**config.mk**
```make
export PLATFORM = ihp-sg13g2
export DESIGN_NAME = aer_in_driver_flat
export DESIGN_NICKNAME = d
export VERILOG_FILES = /design/src/rtl/aer_in_driver_pkg.sv /design/src/rtl/aer_in_driver_if.sv /design/src/rtl/aer_in_driver_fifo.sv /design/src/rtl/aer_in_driver.sv /design/src/flat_wrapper.sv
export SDC_FILE = /design/constraint.sdc
export NUM_CORES = 1
export LEC_CHECK = 0
export BUFFER_PORTS_ARGS = -buffer_cell sg13g2_buf_2
export CAP_MARGIN = 20
export CELL_PAD_IN_SITES_DETAIL_PLACEMENT = 1
export CELL_PAD_IN_SITES_GLOBAL_PLACEMENT = 1
export CORE_MARGIN = 24
export CORE_UTILIZATION = 46
export CTS_CLUSTER_DIAMETER = 40
export DETAILED_ROUTE_END_ITERATION = 8
export GPL_ROUTABILITY_DRIVEN = 0
export PLACE_DENSITY = 0.7
export SLEW_MARGIN = 20
export SYNTH_ARGS = -nofsm -noshare
export SYNTH_HDL_FRONTEND = slang
export SYNTH_SLANG_ARGS = --single-unit
export TNS_END_PERCENT = 10
```
**constraint.sdc**
```tcl
create_clock -name CLK -period 1.7 [get_ports CLK]
set_clock_uncertainty 0.1 [all_clocks]
set_input_delay 0.255 -clock CLK [delete_from_list [all_inputs] [get_ports CLK]]
set_output_delay 0.255 -clock CLK [all_outputs]
set_load 0.005 [all_outputs]
```
**src/rtl/aer_in_driver_pkg.sv**
```systemverilog
// Shared types and constants for the off-core AER input-link driver.
// Holds the handshake FSM state encoding and the event word width.
package odin_aer_pkg;

    localparam int M_DEFAULT = 8;
    localparam int AER_W     = 2 * M_DEFAULT + 1;

    typedef enum logic [2:0] {
        IDLE   = 3'd0,
        SETUP  = 3'd1,
        REQ_HI = 3'd2,
        ACK_LO = 3'd3,
        GAP    = 3'd4
    } aer_state_e;

    // Event word width for a given log2(neuron count).
    function automatic int aer_word_w(input int m);
        return 2 * m + 1;
    endfunction

endpackage

```
**src/rtl/aer_in_driver_if.sv**
```systemverilog
// Bus bundle for aer_in_driver: the host-side event push port and the AER link.
//
// Event push port: EVT_DATA is transferred on a rising clock edge where both
// EVT_VALID and EVT_READY are high. EVT_READY does not depend on EVT_VALID.
// AER link: 4-phase REQ/ACK handshake; AER_ADDR is stable whenever AER_REQ=1.
interface aer_in_driver_if
    import odin_aer_pkg::*;
#(
    parameter int W = AER_W
);
    logic [W-1:0] EVT_DATA;
    logic         EVT_VALID;
    logic         EVT_READY;
    logic [W-1:0] AER_ADDR;
    logic         AER_REQ;
    logic         AER_ACK;

    // Driver side (aer_in_driver).
    modport master (
        input  EVT_DATA, EVT_VALID, AER_ACK,
        output EVT_READY, AER_ADDR, AER_REQ
    );

    // Host and link-responder side.
    modport slave (
        output EVT_DATA, EVT_VALID, AER_ACK,
        input  EVT_READY, AER_ADDR, AER_REQ
    );
endinterface

```
**src/rtl/aer_in_driver_fifo.sv**
```systemverilog
// aer_evt_fifo: synchronous event FIFO with level/full/empty.
// Head word is read combinationally. Push when full and pop when empty are ignored.
module aer_evt_fifo #(
    parameter int W     = 17,
    parameter int DEPTH = 16
) (
    input  logic                     clk,
    input  logic                     rst,
    input  logic                     push,
    input  logic [W-1:0]             din,
    input  logic                     pop,
    output logic [W-1:0]             dout,
    output logic [$clog2(DEPTH):0]   level,
    output logic                     full,
    output logic                     empty
);
    localparam int AW = $clog2(DEPTH);
    localparam int LW = AW + 1;

    logic [W-1:0]  mem [DEPTH];
    logic [AW-1:0] wr_ptr;
    logic [AW-1:0] rd_ptr;
    logic          do_push;
    logic          do_pop;

    assign full    = (level == LW'(DEPTH));
    assign empty   = (level == '0);
    assign do_push = push && !full;
    assign do_pop  = pop && !empty;
    assign dout    = mem[rd_ptr];

    // Storage array; contents need no reset since the pointers define validity.
    always_ff @(posedge clk) begin
        if (do_push) mem[wr_ptr] <= din;
    end

    // Pointers wrap modulo DEPTH; level tracks simultaneous push/pop.
    always_ff @(posedge clk or posedge rst) begin
        if (rst) begin
            wr_ptr <= '0;
            rd_ptr <= '0;
            level  <= '0;
        end else begin
            if (do_push) wr_ptr <= wr_ptr + AW'(1);
            if (do_pop)  rd_ptr <= rd_ptr + AW'(1);
            if (do_push && !do_pop)      level <= level + LW'(1);
            else if (do_pop && !do_push) level <= level - LW'(1);
        end
    end
endmodule

```
**src/rtl/aer_in_driver.sv**
```systemverilog
// aer_in_driver: sends queued events over the 17-bit AER input link using a
// 4-phase REQ/ACK handshake, with a programmable idle gap after each event.
// Optional feature macro: AER_DRV_TIMEOUT_EN (ACK timeout with sticky error).
module aer_in_driver
    import odin_aer_pkg::*;
#(
    parameter int M         = 8,
    parameter int DEPTH     = 16,
    parameter int TO_CYCLES = 4096
) (
    input  logic                   CLK,
    input  logic                   RST,
    aer_in_driver_if.master        bus,
    input  logic [15:0]            GAP_CYCLES,
    output logic [$clog2(DEPTH):0] FIFO_LEVEL,
    output logic                   BUSY,
    output logic                   TIMEOUT_ERR,
    input  logic                   CLR_ERR,
    output aer_state_e             STATE_DBG
);
    localparam int W = aer_word_w(M);

    aer_state_e   state, state_nxt;
    logic         req_q, req_nxt;
    logic [W-1:0] addr_q, addr_nxt;
    logic [15:0]  gap_q, gap_nxt;
    logic         ack_q1, ack_s;
    logic         fifo_pop;
    logic         fifo_full, fifo_empty;
    logic [W-1:0] fifo_head;

    aer_evt_fifo #(.W(W), .DEPTH(DEPTH)) u_fifo (
        .clk   (CLK),
        .rst   (RST),
        .push  (bus.EVT_VALID),
        .din   (bus.EVT_DATA),
        .pop   (fifo_pop),
        .dout  (fifo_head),
        .level (FIFO_LEVEL),
        .full  (fifo_full),
        .empty (fifo_empty)
    );

`ifdef AER_DRV_TIMEOUT_EN
    localparam int TO_W = ($clog2(TO_CYCLES + 1) > 13) ? $clog2(TO_CYCLES + 1) : 13;
    logic [TO_W-1:0] to_q, to_nxt;
    logic            err_q, err_nxt;
`else
    localparam int unused_to_cycles = TO_CYCLES;
    logic          unused_clr_err;
    assign unused_clr_err = CLR_ERR;
`endif

    // Two-flop synchroniser for the asynchronous ACK from the core.
    always_ff @(posedge CLK or posedge RST) begin
        if (RST) begin
            ack_q1 <= 1'b0;
            ack_s  <= 1'b0;
        end else begin
            ack_q1 <= bus.AER_ACK;
            ack_s  <= ack_q1;
        end
    end

    // Handshake FSM state and registered link outputs.
    always_ff @(posedge CLK or posedge RST) begin
        if (RST) begin
            state  <= IDLE;
            req_q  <= 1'b0;
            addr_q <= '0;
            gap_q  <= '0;
`ifdef AER_DRV_TIMEOUT_EN
            to_q   <= '0;
            err_q  <= 1'b0;
`endif
        end else begin
            state  <= state_nxt;
            req_q  <= req_nxt;
            addr_q <= addr_nxt;
            gap_q  <= gap_nxt;
`ifdef AER_DRV_TIMEOUT_EN
            to_q   <= to_nxt;
            err_q  <= err_nxt;
`endif
        end
    end

    // Next-state logic: decisions use the synchronised ack_s only.
    always_comb begin
        state_nxt = state;
        req_nxt   = req_q;
        addr_nxt  = addr_q;
        gap_nxt   = gap_q;
        fifo_pop  = 1'b0;
`ifdef AER_DRV_TIMEOUT_EN
        to_nxt    = to_q;
        err_nxt   = CLR_ERR ? 1'b0 : err_q;
`endif
        case (state)
            IDLE: begin
                if (!fifo_empty && !ack_s) begin
                    fifo_pop  = 1'b1;
                    addr_nxt  = fifo_head;
                    state_nxt = SETUP;
                end
            end
            SETUP: begin
                req_nxt   = 1'b1;
                state_nxt = REQ_HI;
`ifdef AER_DRV_TIMEOUT_EN
                to_nxt    = '0;
`endif
            end
            REQ_HI: begin
                if (ack_s) begin
                    req_nxt   = 1'b0;
                    state_nxt = ACK_LO;
                end
`ifdef AER_DRV_TIMEOUT_EN
                else if (to_q == TO_W'(TO_CYCLES - 1)) begin
                    // No ACK in time: abandon this event and recover the link.
                    req_nxt   = 1'b0;
                    err_nxt   = 1'b1;
                    state_nxt = ACK_LO;
                end else begin
                    to_nxt = to_q + TO_W'(1);
                end
`endif
            end
            ACK_LO: begin
                if (!ack_s) begin
                    if (GAP_CYCLES == 16'd0) begin
                        state_nxt = IDLE;
                    end else begin
                        gap_nxt   = GAP_CYCLES;
                        state_nxt = GAP;
                    end
                end
            end
            GAP: begin
                if (gap_q <= 16'd1) begin
                    gap_nxt   = '0;
                    state_nxt = IDLE;
                end else begin
                    gap_nxt = gap_q - 16'd1;
                end
            end
            default: state_nxt = IDLE;
        endcase
    end

    assign bus.AER_REQ   = req_q;
    assign bus.AER_ADDR  = addr_q;
    assign bus.EVT_READY = !fifo_full;
    assign BUSY          = (state != IDLE) || (FIFO_LEVEL != '0);
    assign STATE_DBG     = state;
`ifdef AER_DRV_TIMEOUT_EN
    assign TIMEOUT_ERR   = err_q;
`else
    assign TIMEOUT_ERR   = 1'b0;
`endif

endmodule

```
**src/flat_wrapper.sv**
```systemverilog
// flat-port wrapper written by rule: the top's interface ports become plain ports
module aer_in_driver_flat import odin_aer_pkg::*;
#(
    parameter int M         = 8,
    parameter int DEPTH     = 16,
    parameter int TO_CYCLES = 4096
)
  (CLK, RST, GAP_CYCLES, FIFO_LEVEL, BUSY, TIMEOUT_ERR, CLR_ERR, STATE_DBG, bus_EVT_DATA, bus_EVT_VALID, bus_AER_ACK, bus_EVT_READY, bus_AER_ADDR, bus_AER_REQ);
  aer_in_driver_if #(.W((17))) bus_i ();
  input  logic CLK;
  input  logic RST;
  input  logic [15:0] GAP_CYCLES;
  output logic [$clog2(DEPTH):0] FIFO_LEVEL;
  output logic BUSY;
  output logic TIMEOUT_ERR;
  input  logic CLR_ERR;
  output aer_state_e STATE_DBG;
  input wire logic [$bits(bus_i.EVT_DATA)-1:0] bus_EVT_DATA;
  input wire logic [$bits(bus_i.EVT_VALID)-1:0] bus_EVT_VALID;
  input wire logic [$bits(bus_i.AER_ACK)-1:0] bus_AER_ACK;
  output wire logic [$bits(bus_i.EVT_READY)-1:0] bus_EVT_READY;
  output wire logic [$bits(bus_i.AER_ADDR)-1:0] bus_AER_ADDR;
  output wire logic [$bits(bus_i.AER_REQ)-1:0] bus_AER_REQ;
  assign bus_i.EVT_DATA = bus_EVT_DATA;
  assign bus_i.EVT_VALID = bus_EVT_VALID;
  assign bus_i.AER_ACK = bus_AER_ACK;
  assign bus_EVT_READY = bus_i.EVT_READY;
  assign bus_AER_ADDR = bus_i.AER_ADDR;
  assign bus_AER_REQ = bus_i.AER_REQ;
  aer_in_driver #(.M(M), .DEPTH(DEPTH), .TO_CYCLES(TO_CYCLES)) u_core (.CLK(CLK), .RST(RST), .bus(bus_i), .GAP_CYCLES(GAP_CYCLES), .FIFO_LEVEL(FIFO_LEVEL), .BUSY(BUSY), .TIMEOUT_ERR(TIMEOUT_ERR), .CLR_ERR(CLR_ERR), .STATE_DBG(STATE_DBG));
endmodule
```
==> results of run 1 <==
[area by class of cell]
type | instances | area (µm²) | area share
clock buffer | 112 | 4840 | 0.134
clock inverter | 29 | 200 | 0.00552
inverter | 20 | 109 | 0.00301
multi-input combinational | 619 | 10400 | 0.289
sequential | 324 | 15900 | 0.439
tie | 273 | 1980 | 0.0548
timing repair buffer | 246 | 2680 | 0.0741
[routing by layer]
layer / vias to the layer above / track usage
Metal3: 47 / 0.125
Metal2: 4359 / 0.194
Metal4: 0 / 0.0000965
Metal1: 4992 / -
Metal5: - / 0
[synthesized netlist by cell type]
| cell type | instances | share of area |
|---|---|---|
| buf_1 | 28 | 0.0072 |
| a22oi_1 | 13 | 0.0050 |
| or4_2 | 1 | 0.00058 |
| buf_8 | 22 | 0.018 |
| a21o_1 | 4 | 0.0018 |
| nor3_2 | 1 | 0.00058 |
| nand3b_1 | 2 | 0.00090 |
| nand2b_1 | 22 | 0.0071 |
| tielo | 1 | 0.00026 |
| nor4_1 | 8 | 0.0031 |
| or3_1 | 2 | 0.00090 |
| dfrbpq_1 | 324 | 0.56 |
| nor2b_1 | 5 | 0.0016 |
| a21oi_2 | 2 | 0.0010 |
| o21ai_1 | 56 | 0.018 |
| a221oi_1 | 2 | 0.0010 |
| nand4_1 | 5 | 0.0019 |
| nor2_2 | 1 | 0.00039 |
| xnor2_1 | 11 | 0.0057 |
| or2_1 | 22 | 0.0071 |
| and2_1 | 5 | 0.0016 |
| nand2_2 | 1 | 0.00039 |
| mux2_1 | 273 | 0.18 |
| nand2_1 | 20 | 0.0052 |
| nand3_1 | 10 | 0.0032 |
| mux2_2 | 17 | 0.012 |
| buf_16 | 6 | 0.0097 |
| or4_1 | 2 | 0.0010 |
| mux4_1 | 68 | 0.092 |
| nor4_2 | 3 | 0.0023 |
| nor2_1 | 16 | 0.0041 |
| dlygate4sd2_1 | 10 | 0.0052 |
| buf_4 | 25 | 0.013 |
| tiehi | 1 | 0.00026 |
| inv_1 | 20 | 0.0039 |
| and3_2 | 1 | 0.00045 |
| or2_2 | 2 | 0.00077 |
| nand2b_2 | 2 | 0.0010 |
| buf_2 | 24 | 0.0077 |
| nor3_1 | 7 | 0.0023 |
| xor2_1 | 3 | 0.0015 |
| a21oi_1 | 32 | 0.010 |
[state kept, by name, summed over array words and instances, names as in the netlist]
| register | flops |
|---|---|
| u_core.u_fifo.wr_ptr | 4 |
| u_core.gap_q | 16 |
| u_core.ack_s | 1 |
| u_core.u_fifo.level | 5 |
| u_core.STATE_DBG | 3 |
| u_core.bus.AER_ADDR | 17 |
| u_core.u_fifo.mem | 272 |
| u_core.u_fifo.rd_ptr | 4 |
| u_core.ack_q1 | 1 |
| u_core.bus.AER_REQ | 1 |
[critical path: cells and delay by family]
kind,cells,cell delay (ps)
buffers and inverters,5,820
and+or+nand+nor,2,330
muxes,1,170
AOI/OAI and AO/OA,1,130
[power breakdown]
group          total, mW  switching [mW]  internal, mW
clock               12.4            3.28          9.14
combinational       8.49            3.33          5.16
sequential          16.7            1.37          15.4
[placed cells by master, fill, tap and decap left out, types with 4 or more instances in the layout]
cell           instances
and2_1                 5
xnor2_1               11
nor3_1                 7
nand2_1               20
tiehi                272
mux4_1                68
inv_2                 14
nand2b_1              22
dfrbpq_1             324
nor2b_1                5
nor2_1                16
mux2_2                17
nand4_1                5
buf_1                 85
a21oi_1               32
a22oi_1               13
buf_16               101
buf_8                 31
o21ai_1               56
a21o_1                 4
mux2_1               273
dlygate4sd3_1         26
or2_1                 22
buf_2                 93
buf_4                 22
nor4_1                 8
inv_1                 32
nand3_1               10
[path summary, 6_finish.rpt]
| path | start | endpoint | slack (ps) |
|---|---|---|---|
| setup / recovery | bus_EVT_VALID | u_core.u_fifo.mem[3][0] | 150 |
| hold / removal | bus_EVT_DATA[13] | u_core.u_fifo.mem[12][13] | 40 |
| setup reg to reg | u_core.u_fifo.level[0] | u_core.u_fifo.mem[11][1] | 150 |
| hold reg to reg | u_core.ack_q1 | u_core.ack_s | 110 |
| max in group asynchronous | RST | u_core.bus.AER_ADDR[3] | 1030 |
| min in group asynchronous | RST | u_core.u_fifo.level[3] | 120 |
[kinds of logic after synthesis]
kind of cell	share of synthesized area
AO/OA/AOI/OAI	0.0372
XOR/XNOR	0.00722
buffers and inverters	0.0649
flip-flops	0.564
multiplexers	0.280
other	0.000515
AND/OR/NAND/NOR	0.0465
[through the flow]
stage | setup slack (ps) | instance area (µm²) | hold WS, ps
5_1_grt | 5.96 | 36100 | 14.7
4_1_cts | 39.4 | 36100 | 15.5
3_5_place_dp | 108 | 30600 | 98.6
2_1_floorplan | 227 | 30100 | 83.6
3_3_place_gp | 110 | 30600 | 92.2
6_report | 149 | 36100 | 36.8
[what timing repair did]
item,in CTS,in global routing
setup buffers,1,0
endpoints found under the setup margin,1,4
pin swaps,1,0
hold buffers,26,0
resized for setup,0,3
hold endpoints to repair,52,0
==> results_dict.tcl, run 1 <==
set metrics [dict create \
    metal2_length_um 28900 \
    clk_latency_ps 400 \
    path_common_cell "buf_2" \
    wl_per_cell_um 31.9 \
    drive_above_1_share 0.182 \
    crit_path_cell_trace "dlygate4sd3_1 -> buf_2 -> inv_1 -> a21oi_2 -> nand3_1 -> buf_1 -> nor2b_1 -> buf_2 -> mux2_1" \
    reg2regPathDepth 7 \
    finalCritPeriodShare 0.913 \
    slew_violations 0 \
    track_usage 0.0780 \
    place.port_buffers 64 \
    fanout_violations 1 \
    fin_crit_ps 1550 \
    cts_tree "done" \
    cp_max_fo 6 \
    antenna_found_initial 0 \
    worst_setup_path_start_kind "input pin" \
    place_inst 1455 \
    synth.avg_cell_area_um2 26.1 \
    die_h_um 295 \
    cts_buffer_depth 3 \
    num_rows 64 \
    path_class "in2reg" \
    max-vdd-ir-drop_uv 11000 \
    rsz0062_at_grt "false" \
    status "complete, but fails checks" \
    antenna_cells 0 \
    numCtsBuffers 87 \
    setup_viol 0 \
    fillers 3306 \
    core-area_mm2 0.0598 \
    initial_core_util 0.471 \
    cp.required_ps 1880 \
    powerDensity_mw_per_mm2 1040 \
    overflow 0 \
    synth_cell_type_count 42 \
    cts.htree.levels 4 \
    viasPerCell 5.79 \
    grt_pass1_vias 10800 \
    cts.sinks 324 \
    die_area_mm2 0.0873 \
    top_layer "Metal4" \
    cp_slowest_cell "dlygate4sd3_1" \
    endpoint_kind "flip-flop" \
    grt_pass1_wl_um 80300 \
    cts.clk_slew.worst_paths_ps 20 \
    cpPeakStageDelay_ps 350 \
    io_pins 67 \
    final.setup.tns_ps 0 \
    violations "fanout limit" \
    yosysWarnings 1 \
    fmaxAchievable_mhz 645 \
    hold_viol_final 0 \
    finalWirelength_um 51800 \
    metal3WireLength_um 22500 \
    cts_root_buf "buf_8" \
    wl_metal4_um 383 \
    power_mw 37.6 \
    ys_seq_area_frac 0.564 \
    route.detailed.drc 0 \
    synth_seq_cells 324 \
    finalNetCount 1609 \
    syn_inst 1080 \
    tightest_slew_ps 329 \
    leakage_nw 1660 \
    drt_iter0_markers 346 \
    crit_arrival_ps 1730 \
    stdcell_count 1623 \
    holdPathStages 2 \
    relSlewSlack 0.869 \
    die_width_um 295 \
    areaGrowthSynthToFinish_pct 28.3 \
    drv_cap 0 \
    first_pass_iters 4 \
    hp-class "in2reg" \
    detailed_place_hpwl_um 37000 \
    ant_nets 0 \
    vias 9398 \
    grt_max_degree 17 \
    post-route-util 0.604 \
    syn_area_mm2 0.0282 \
    num_tap_cells 0 \
]
Note: power is estimated with default switching activity, not from simulation.
==> run 2: changes to the inputs <==
--- a/config.mk
+++ b/config.mk
@@ -15,3 +15,2 @@
 export DETAILED_ROUTE_END_ITERATION = 8
-export GPL_ROUTABILITY_DRIVEN = 0
 export PLACE_DENSITY = 0.7
==> constraint.sdc (replaced) <==
create_clock -name CLK -period 1.7 [get_ports CLK]
set_clock_uncertainty 0.1 [all_clocks]
set_input_delay 0.51 -clock CLK [delete_from_list [all_inputs] [get_ports CLK]]
set_output_delay 0.51 -clock CLK [all_outputs]
set_load 0.005 [all_outputs]
==> run 2 against run 1 <==
Effect of this change: the flow still finishes with violations (fanout limit); total power is 0.45% higher; combinational power is 1% higher; non-clock buffer count is 3 higher; global-route usage hardly changed; clock-buffer cell count stayed put; critical endpoint is now BUSY; largest cell class unchanged; highest routed layer is now Metal5.
==> results_dict.tcl, run 2 (same netlist as run 1, synthesis figures left out) <==
set metrics [dict create \
    io_pins 67 \
    num_rows 64 \
    vias 9489 \
    seqPwrFrac 0.443 \
    final_common_cell "dfrbpq_1" \
    leakage_nw 1670 \
    drt_iter0_markers 401 \
    antenna_cells 0 \
    finalCritPeriodShare 0.961 \
    power_mw 37.8 \
    cts_root_buf "buf_8" \
    status "complete, but fails checks" \
    detailed_place_hpwl_um 38000 \
    path_class "reg2out" \
    overflow 0 \
    setup_viol 0 \
    cts.sinks 324 \
    cp_max_fo 4 \
    tightest_slew_ps 326 \
    cts_tree "done" \
    finalWirelength_um 52600 \
    max-vdd-ir-drop_uv 12500 \
    gp_congestion 0.476 \
    multi_input_area_mm2 0.0105 \
    route.detailed.drc 0 \
    numCtsBuffers 87 \
    cts_buffer_depth 3 \
    relSlewSlack 0.870 \
    top_register "u_core.u_fifo.mem" \
    drive_above_1_share 0.200 \
    layout_setup_ws_ps 65.6 \
    place_inst 1479 \
    final.setup.tns_ps 0 \
    hold_viol_final 0 \
    crit_arrival_ps 1020 \
    p_int_mw 29.7 \
    initial_core_util 0.471 \
    seq_area_mm2 0.0159 \
    cts.htree.levels 4 \
    core-area_mm2 0.0598 \
    cts.clk_slew.worst_paths_ps 20 \
    drv_cap 0 \
    die_h_um 295 \
    worst_setup_path_start_kind "flip-flop" \
    grt_pass1_vias 10800 \
    die_width_um 295 \
    place.port_buffers 64 \
    fillers 3247 \
    clk_latency_ps 400 \
    fanout_violations 1 \
    violations "fanout limit" \
    powerDensity_mw_per_mm2 1040 \
    switching_share 0.213 \
    wl_per_cell_um 32.3 \
    final_cell_mix "dfrbpq_1, mux2_1, tiehi" \
    rsz0062_at_grt "true" \
    pwr-share-clk 0.329 \
    power_switching_mw 8.06 \
    antenna_found_initial 0 \
    endpoint_kind "primary output" \
    fmaxAchievable_mhz 612 \
    pwr-share-comb 0.228 \
    ant_nets 0 \
    grt_pass1_wl_um 80800 \
    track_usage 0.0785 \
    cp.required_ps 1090 \
    fin_crit_ps 1630 \
    die_area_mm2 0.0873 \
    hp-class "reg2reg" \
    stdcell_count 1628 \
    slew_violations 0 \
    post-route-util 0.606 \
    areaGrowthSynthToFinish_pct 28.6 \
    grt_max_degree 17 \
    num_tap_cells 0 \
    viasPerCell 5.83 \
    first_pass_iters 4 \
    finalNetCount 1612 \
    largest_reg_flops 272 \
    post-place-ws_ps -76.5 \
]
-- run 2: changes by cell type in the layout (fill, tap and decap cells not counted), sizes merged --
cell	delta
inv	+2
buf	+29
dlygate4sd3	-26
-- run 2: repair_timing --
item | in CTS | in global routing
gates cloned | 0 | 0
hold buffers | 0 | 0
setup buffers | 6 | 0
pin swaps | 2 | 0
setup endpoints to repair | 2 | 2
gates resized for setup | 5 | 1
-- run 2: layout make-up --
type	count	area share
flip-flops and latches	324	0.438
multi-input cells	619	0.289
repair buffers	249	0.0765
clock inverters	31	0.00586
tie cells	273	0.0547
clock buffers	112	0.133
inverters	20	0.00306
-- run 2: through the flow --
stage                     hold slack (ps)  cell area, µm²
final                                 100           36200
after global routing                 45.9           36200
after CTS                            56.8           36200
after detailed placement             85.7           31100
after global placement               91.3           31100
after floorplan                      83.6           30100
-- run 2: worst max-delay path, stage by stage, from the launching register on --
cell and delay (ps):
dfrbpq_2 200, nor3_2 100, nand3_1 100, or3_1 150, buf_2 80
-- run 2: metal layers --
layer	routed length [µm]	global-route usage
Metal5	15	0
Metal4	581	0.000386
Metal3	21600	0.119
Metal2	30400	0.202
-- run 2: power groups by stage --
stage | sequential, mW | combinational, mW | clock (mW)
after CTS | 16.8 | 8.72 | 12.5
after global routing | 17.1 | 9.34 | 12.9
final | 16.8 | 8.61 | 12.4
after detailed placement | 16.9 | 8.51 | 0
after global placement | 16.7 | 8.37 | 0
after floorplan | 16.2 | 6.72 | 0
-- run 2: final timing paths --
path | cells after the start | slack (ps) | endpoint | start
hold reg to reg | 0 | 100 | u_core.ack_s | u_core.ack_q1
min in group asynchronous | 2 | 220 | u_core.gap_q[12] | RST
max in group asynchronous | 4 | 870 | u_core.bus.AER_ADDR[10] | RST
setup reg to reg | 7 | 170 | u_core.u_fifo.mem[4][13] | u_core.u_fifo.level[3]
setup / recovery | 4 | 70 | BUSY | u_core.u_fifo.level[0]
hold / removal | 0 | 100 | u_core.ack_s | u_core.ack_q1
==> run 3: changes to the inputs <==
- SETUP_SLACK_MARGIN: unset -> 0.3
==> run 3 against run 2 <==
Effect of this change: the run still ends with fanout limit unresolved; via count grew 3.4%; sequential cell count is the same; cell count rose by 2.5%; design area increased by 5.5%; clock-buffer cell count stayed put; critical path type unchanged; die area is the same.
==> results_dict.tcl, run 3 (same netlist as run 1, synthesis figures left out) <==
set metrics [dict create \
    status "complete, but fails checks" \
    violations "fanout limit" \
    die_width_um 295 \
    die_h_um 295 \
    cts_tree "done" \
    fmaxAchievable_mhz 599 \
    top_register "u_core.u_fifo.mem" \
    drt_iter0_markers 418 \
    tightest_slew_ps 292 \
    vias 9816 \
    finalCritPeriodShare 0.982 \
    cp_max_fo 4 \
    initial_core_util 0.471 \
    power_mw 39.0 \
    worst_setup_path_start_kind "flip-flop" \
    crit_path_cell_trace "nor3_2 -> nand3_1 -> or3_1 -> buf_2" \
    wl_per_cell_um 34.0 \
    areaGrowthSynthToFinish_pct 35.7 \
    dpl_cell_area_mm2 0.0311 \
    crit_family "simple AND/OR/NAND/NOR gates" \
    hold_viol_final 0 \
    reg2reg_setup_slack_ps 40 \
    pwr-share-comb 0.250 \
    max-vdd-ir-drop_uv 15900 \
    endpoint_kind "primary output" \
    viasPerCell 5.88 \
    cts.clk_slew.worst_paths_ps 20 \
    design_area_mm2 0.0382 \
    track_usage 0.0796 \
    min_from "u_core.ack_q1" \
    ant_nets 0 \
    path_class "reg2out" \
    rr_startpoint "u_core.u_fifo.level[1]" \
    place_inst 1479 \
    reg2regPathDepth 10 \
    finalNetCount 1653 \
    num_tap_cells 0 \
    detailed_place_hpwl_um 38000 \
    holdPathStages 0 \
    io_pins 67 \
    min_to "u_core.ack_s" \
    switching_share 0.218 \
    pwr-share-clk 0.319 \
    crit_arrival_ps 1060 \
    place.port_buffers 64 \
    grt_pass1_wl_um 81800 \
    overflow 0 \
    route.detailed.drc 0 \
    numCtsBuffers 87 \
    final.setup.tns_ps 0 \
    grt_max_degree 17 \
    fanout_violations 1 \
    gp_congestion 0.476 \
    seqPwrFrac 0.431 \
    drive_above_1_share 0.244 \
    hp-class "reg2reg" \
    core-area_mm2 0.0598 \
    final_cell_mix "dfrbpq_1, mux2_1, tiehi" \
    setup_viol 0 \
    largest_reg_flops 272 \
    cts_root_buf "buf_8" \
    cp_slowest_cell "dfrbpq_2" \
    grt_pass1_vias 10900 \
    p_int_mw 30.5 \
    ctsHoldBuffers 0 \
    cts.htree.levels 4 \
    power_switching_mw 8.52 \
    drv_cap 0 \
    final_common_cell "dfrbpq_1" \
    antenna_cells 0 \
    die_area_mm2 0.0873 \
    stdcell_count 1669 \
    relSlewSlack 0.884 \
    fin_crit_ps 1670 \
    cts_buffer_depth 3 \
    rsz0062_at_grt "true" \
    crit_buf_inv 1 \
    timing.rr.end "u_core.u_fifo.mem[13][5]" \
    cp.required_ps 1090 \
    clk_latency_ps 400 \
    antenna_found_initial 0 \
    slew_violations 0 \
    num_rows 64 \
    leakage_nw 1590 \
    cpPeakStageDelay_ps 210 \
    first_pass_iters 5 \
    finalWirelength_um 56700 \
    powerDensity_mw_per_mm2 1020 \
    cts.sinks 324 \
]
[run 3: worst register-to-register path, stage by stage, from the launching register on]
cell	delay [ps]
dfrbpq_2	200
buf_8	80
nor4_2	40
buf_2	90
a21o_1	160
nor3_2	270
nand3_1	150
buf_2	130
buf_8	100
buf_16	80
mux2_1	130
[run 3: layer usage]
layer,global-route usage,wire length [µm],up-vias,share of wire
Metal1,-,-,5096,-
Metal2,0.207,33700,4628,0.59
Metal4,0.000145,638,2,0.011
Metal5,0,8,-,0.00014
Metal3,0.120,22400,90,0.39
[run 3: power by group through the flow]
stage	combinational (mW)	clock [mW]	sequential, mW
floorplan	6.72	0	16.2
global placement	8.37	0	16.7
detailed placement	8.51	0	16.9
CTS	8.88	12.5	16.8
global route	10.5	12.9	17.1
finish	9.75	12.5	16.8
[run 3: what timing repair did]
action / CTS / global route
pin swaps: 8 / 38
setup buffers: 21 / 26
gates resized for setup: 38 / 153
gates cloned: 0 / 0
endpoints found under the setup margin: 298 / 327
[run 3: per-stage QoR]
step / hold WS, ps / util / setup slack (ps)
after floorplan: 83.6 / - / 168
after CTS: 56.8 / 0.612 / 5.79
final: 100 / 0.639 / 30.0
after global routing: 39.1 / 0.639 / -83.2
after global placement: 91.3 / 0.521 / -82.5
after detailed placement: 85.7 / 0.521 / -76.5
[run 3: worst max path at each step]
stage,startpoint,slack (ps),end,depth (start not counted)
after floorplan,bus_EVT_VALID,170,u_core.u_fifo.mem[15][10],8
after global placement,bus_EVT_VALID,-80,u_core.u_fifo.mem[4][7],8
after detailed placement,bus_EVT_VALID,-80,u_core.u_fifo.mem[4][13],8
after CTS,u_core.STATE_DBG[0],6,BUSY,4
after global routing,u_core.u_fifo.level[0],-80,BUSY,4
final,u_core.u_fifo.level[0],30,BUSY,4
[run 3: layout make-up]
type,count,area [µm²]
multi-input cells,619,10600
clock inverters,31,212
tie cells,273,1980
fillers,3130,21600
clock buffers,112,4820
repair buffers,290,4560
flip-flops and latches,324,15900
inverters,20,125
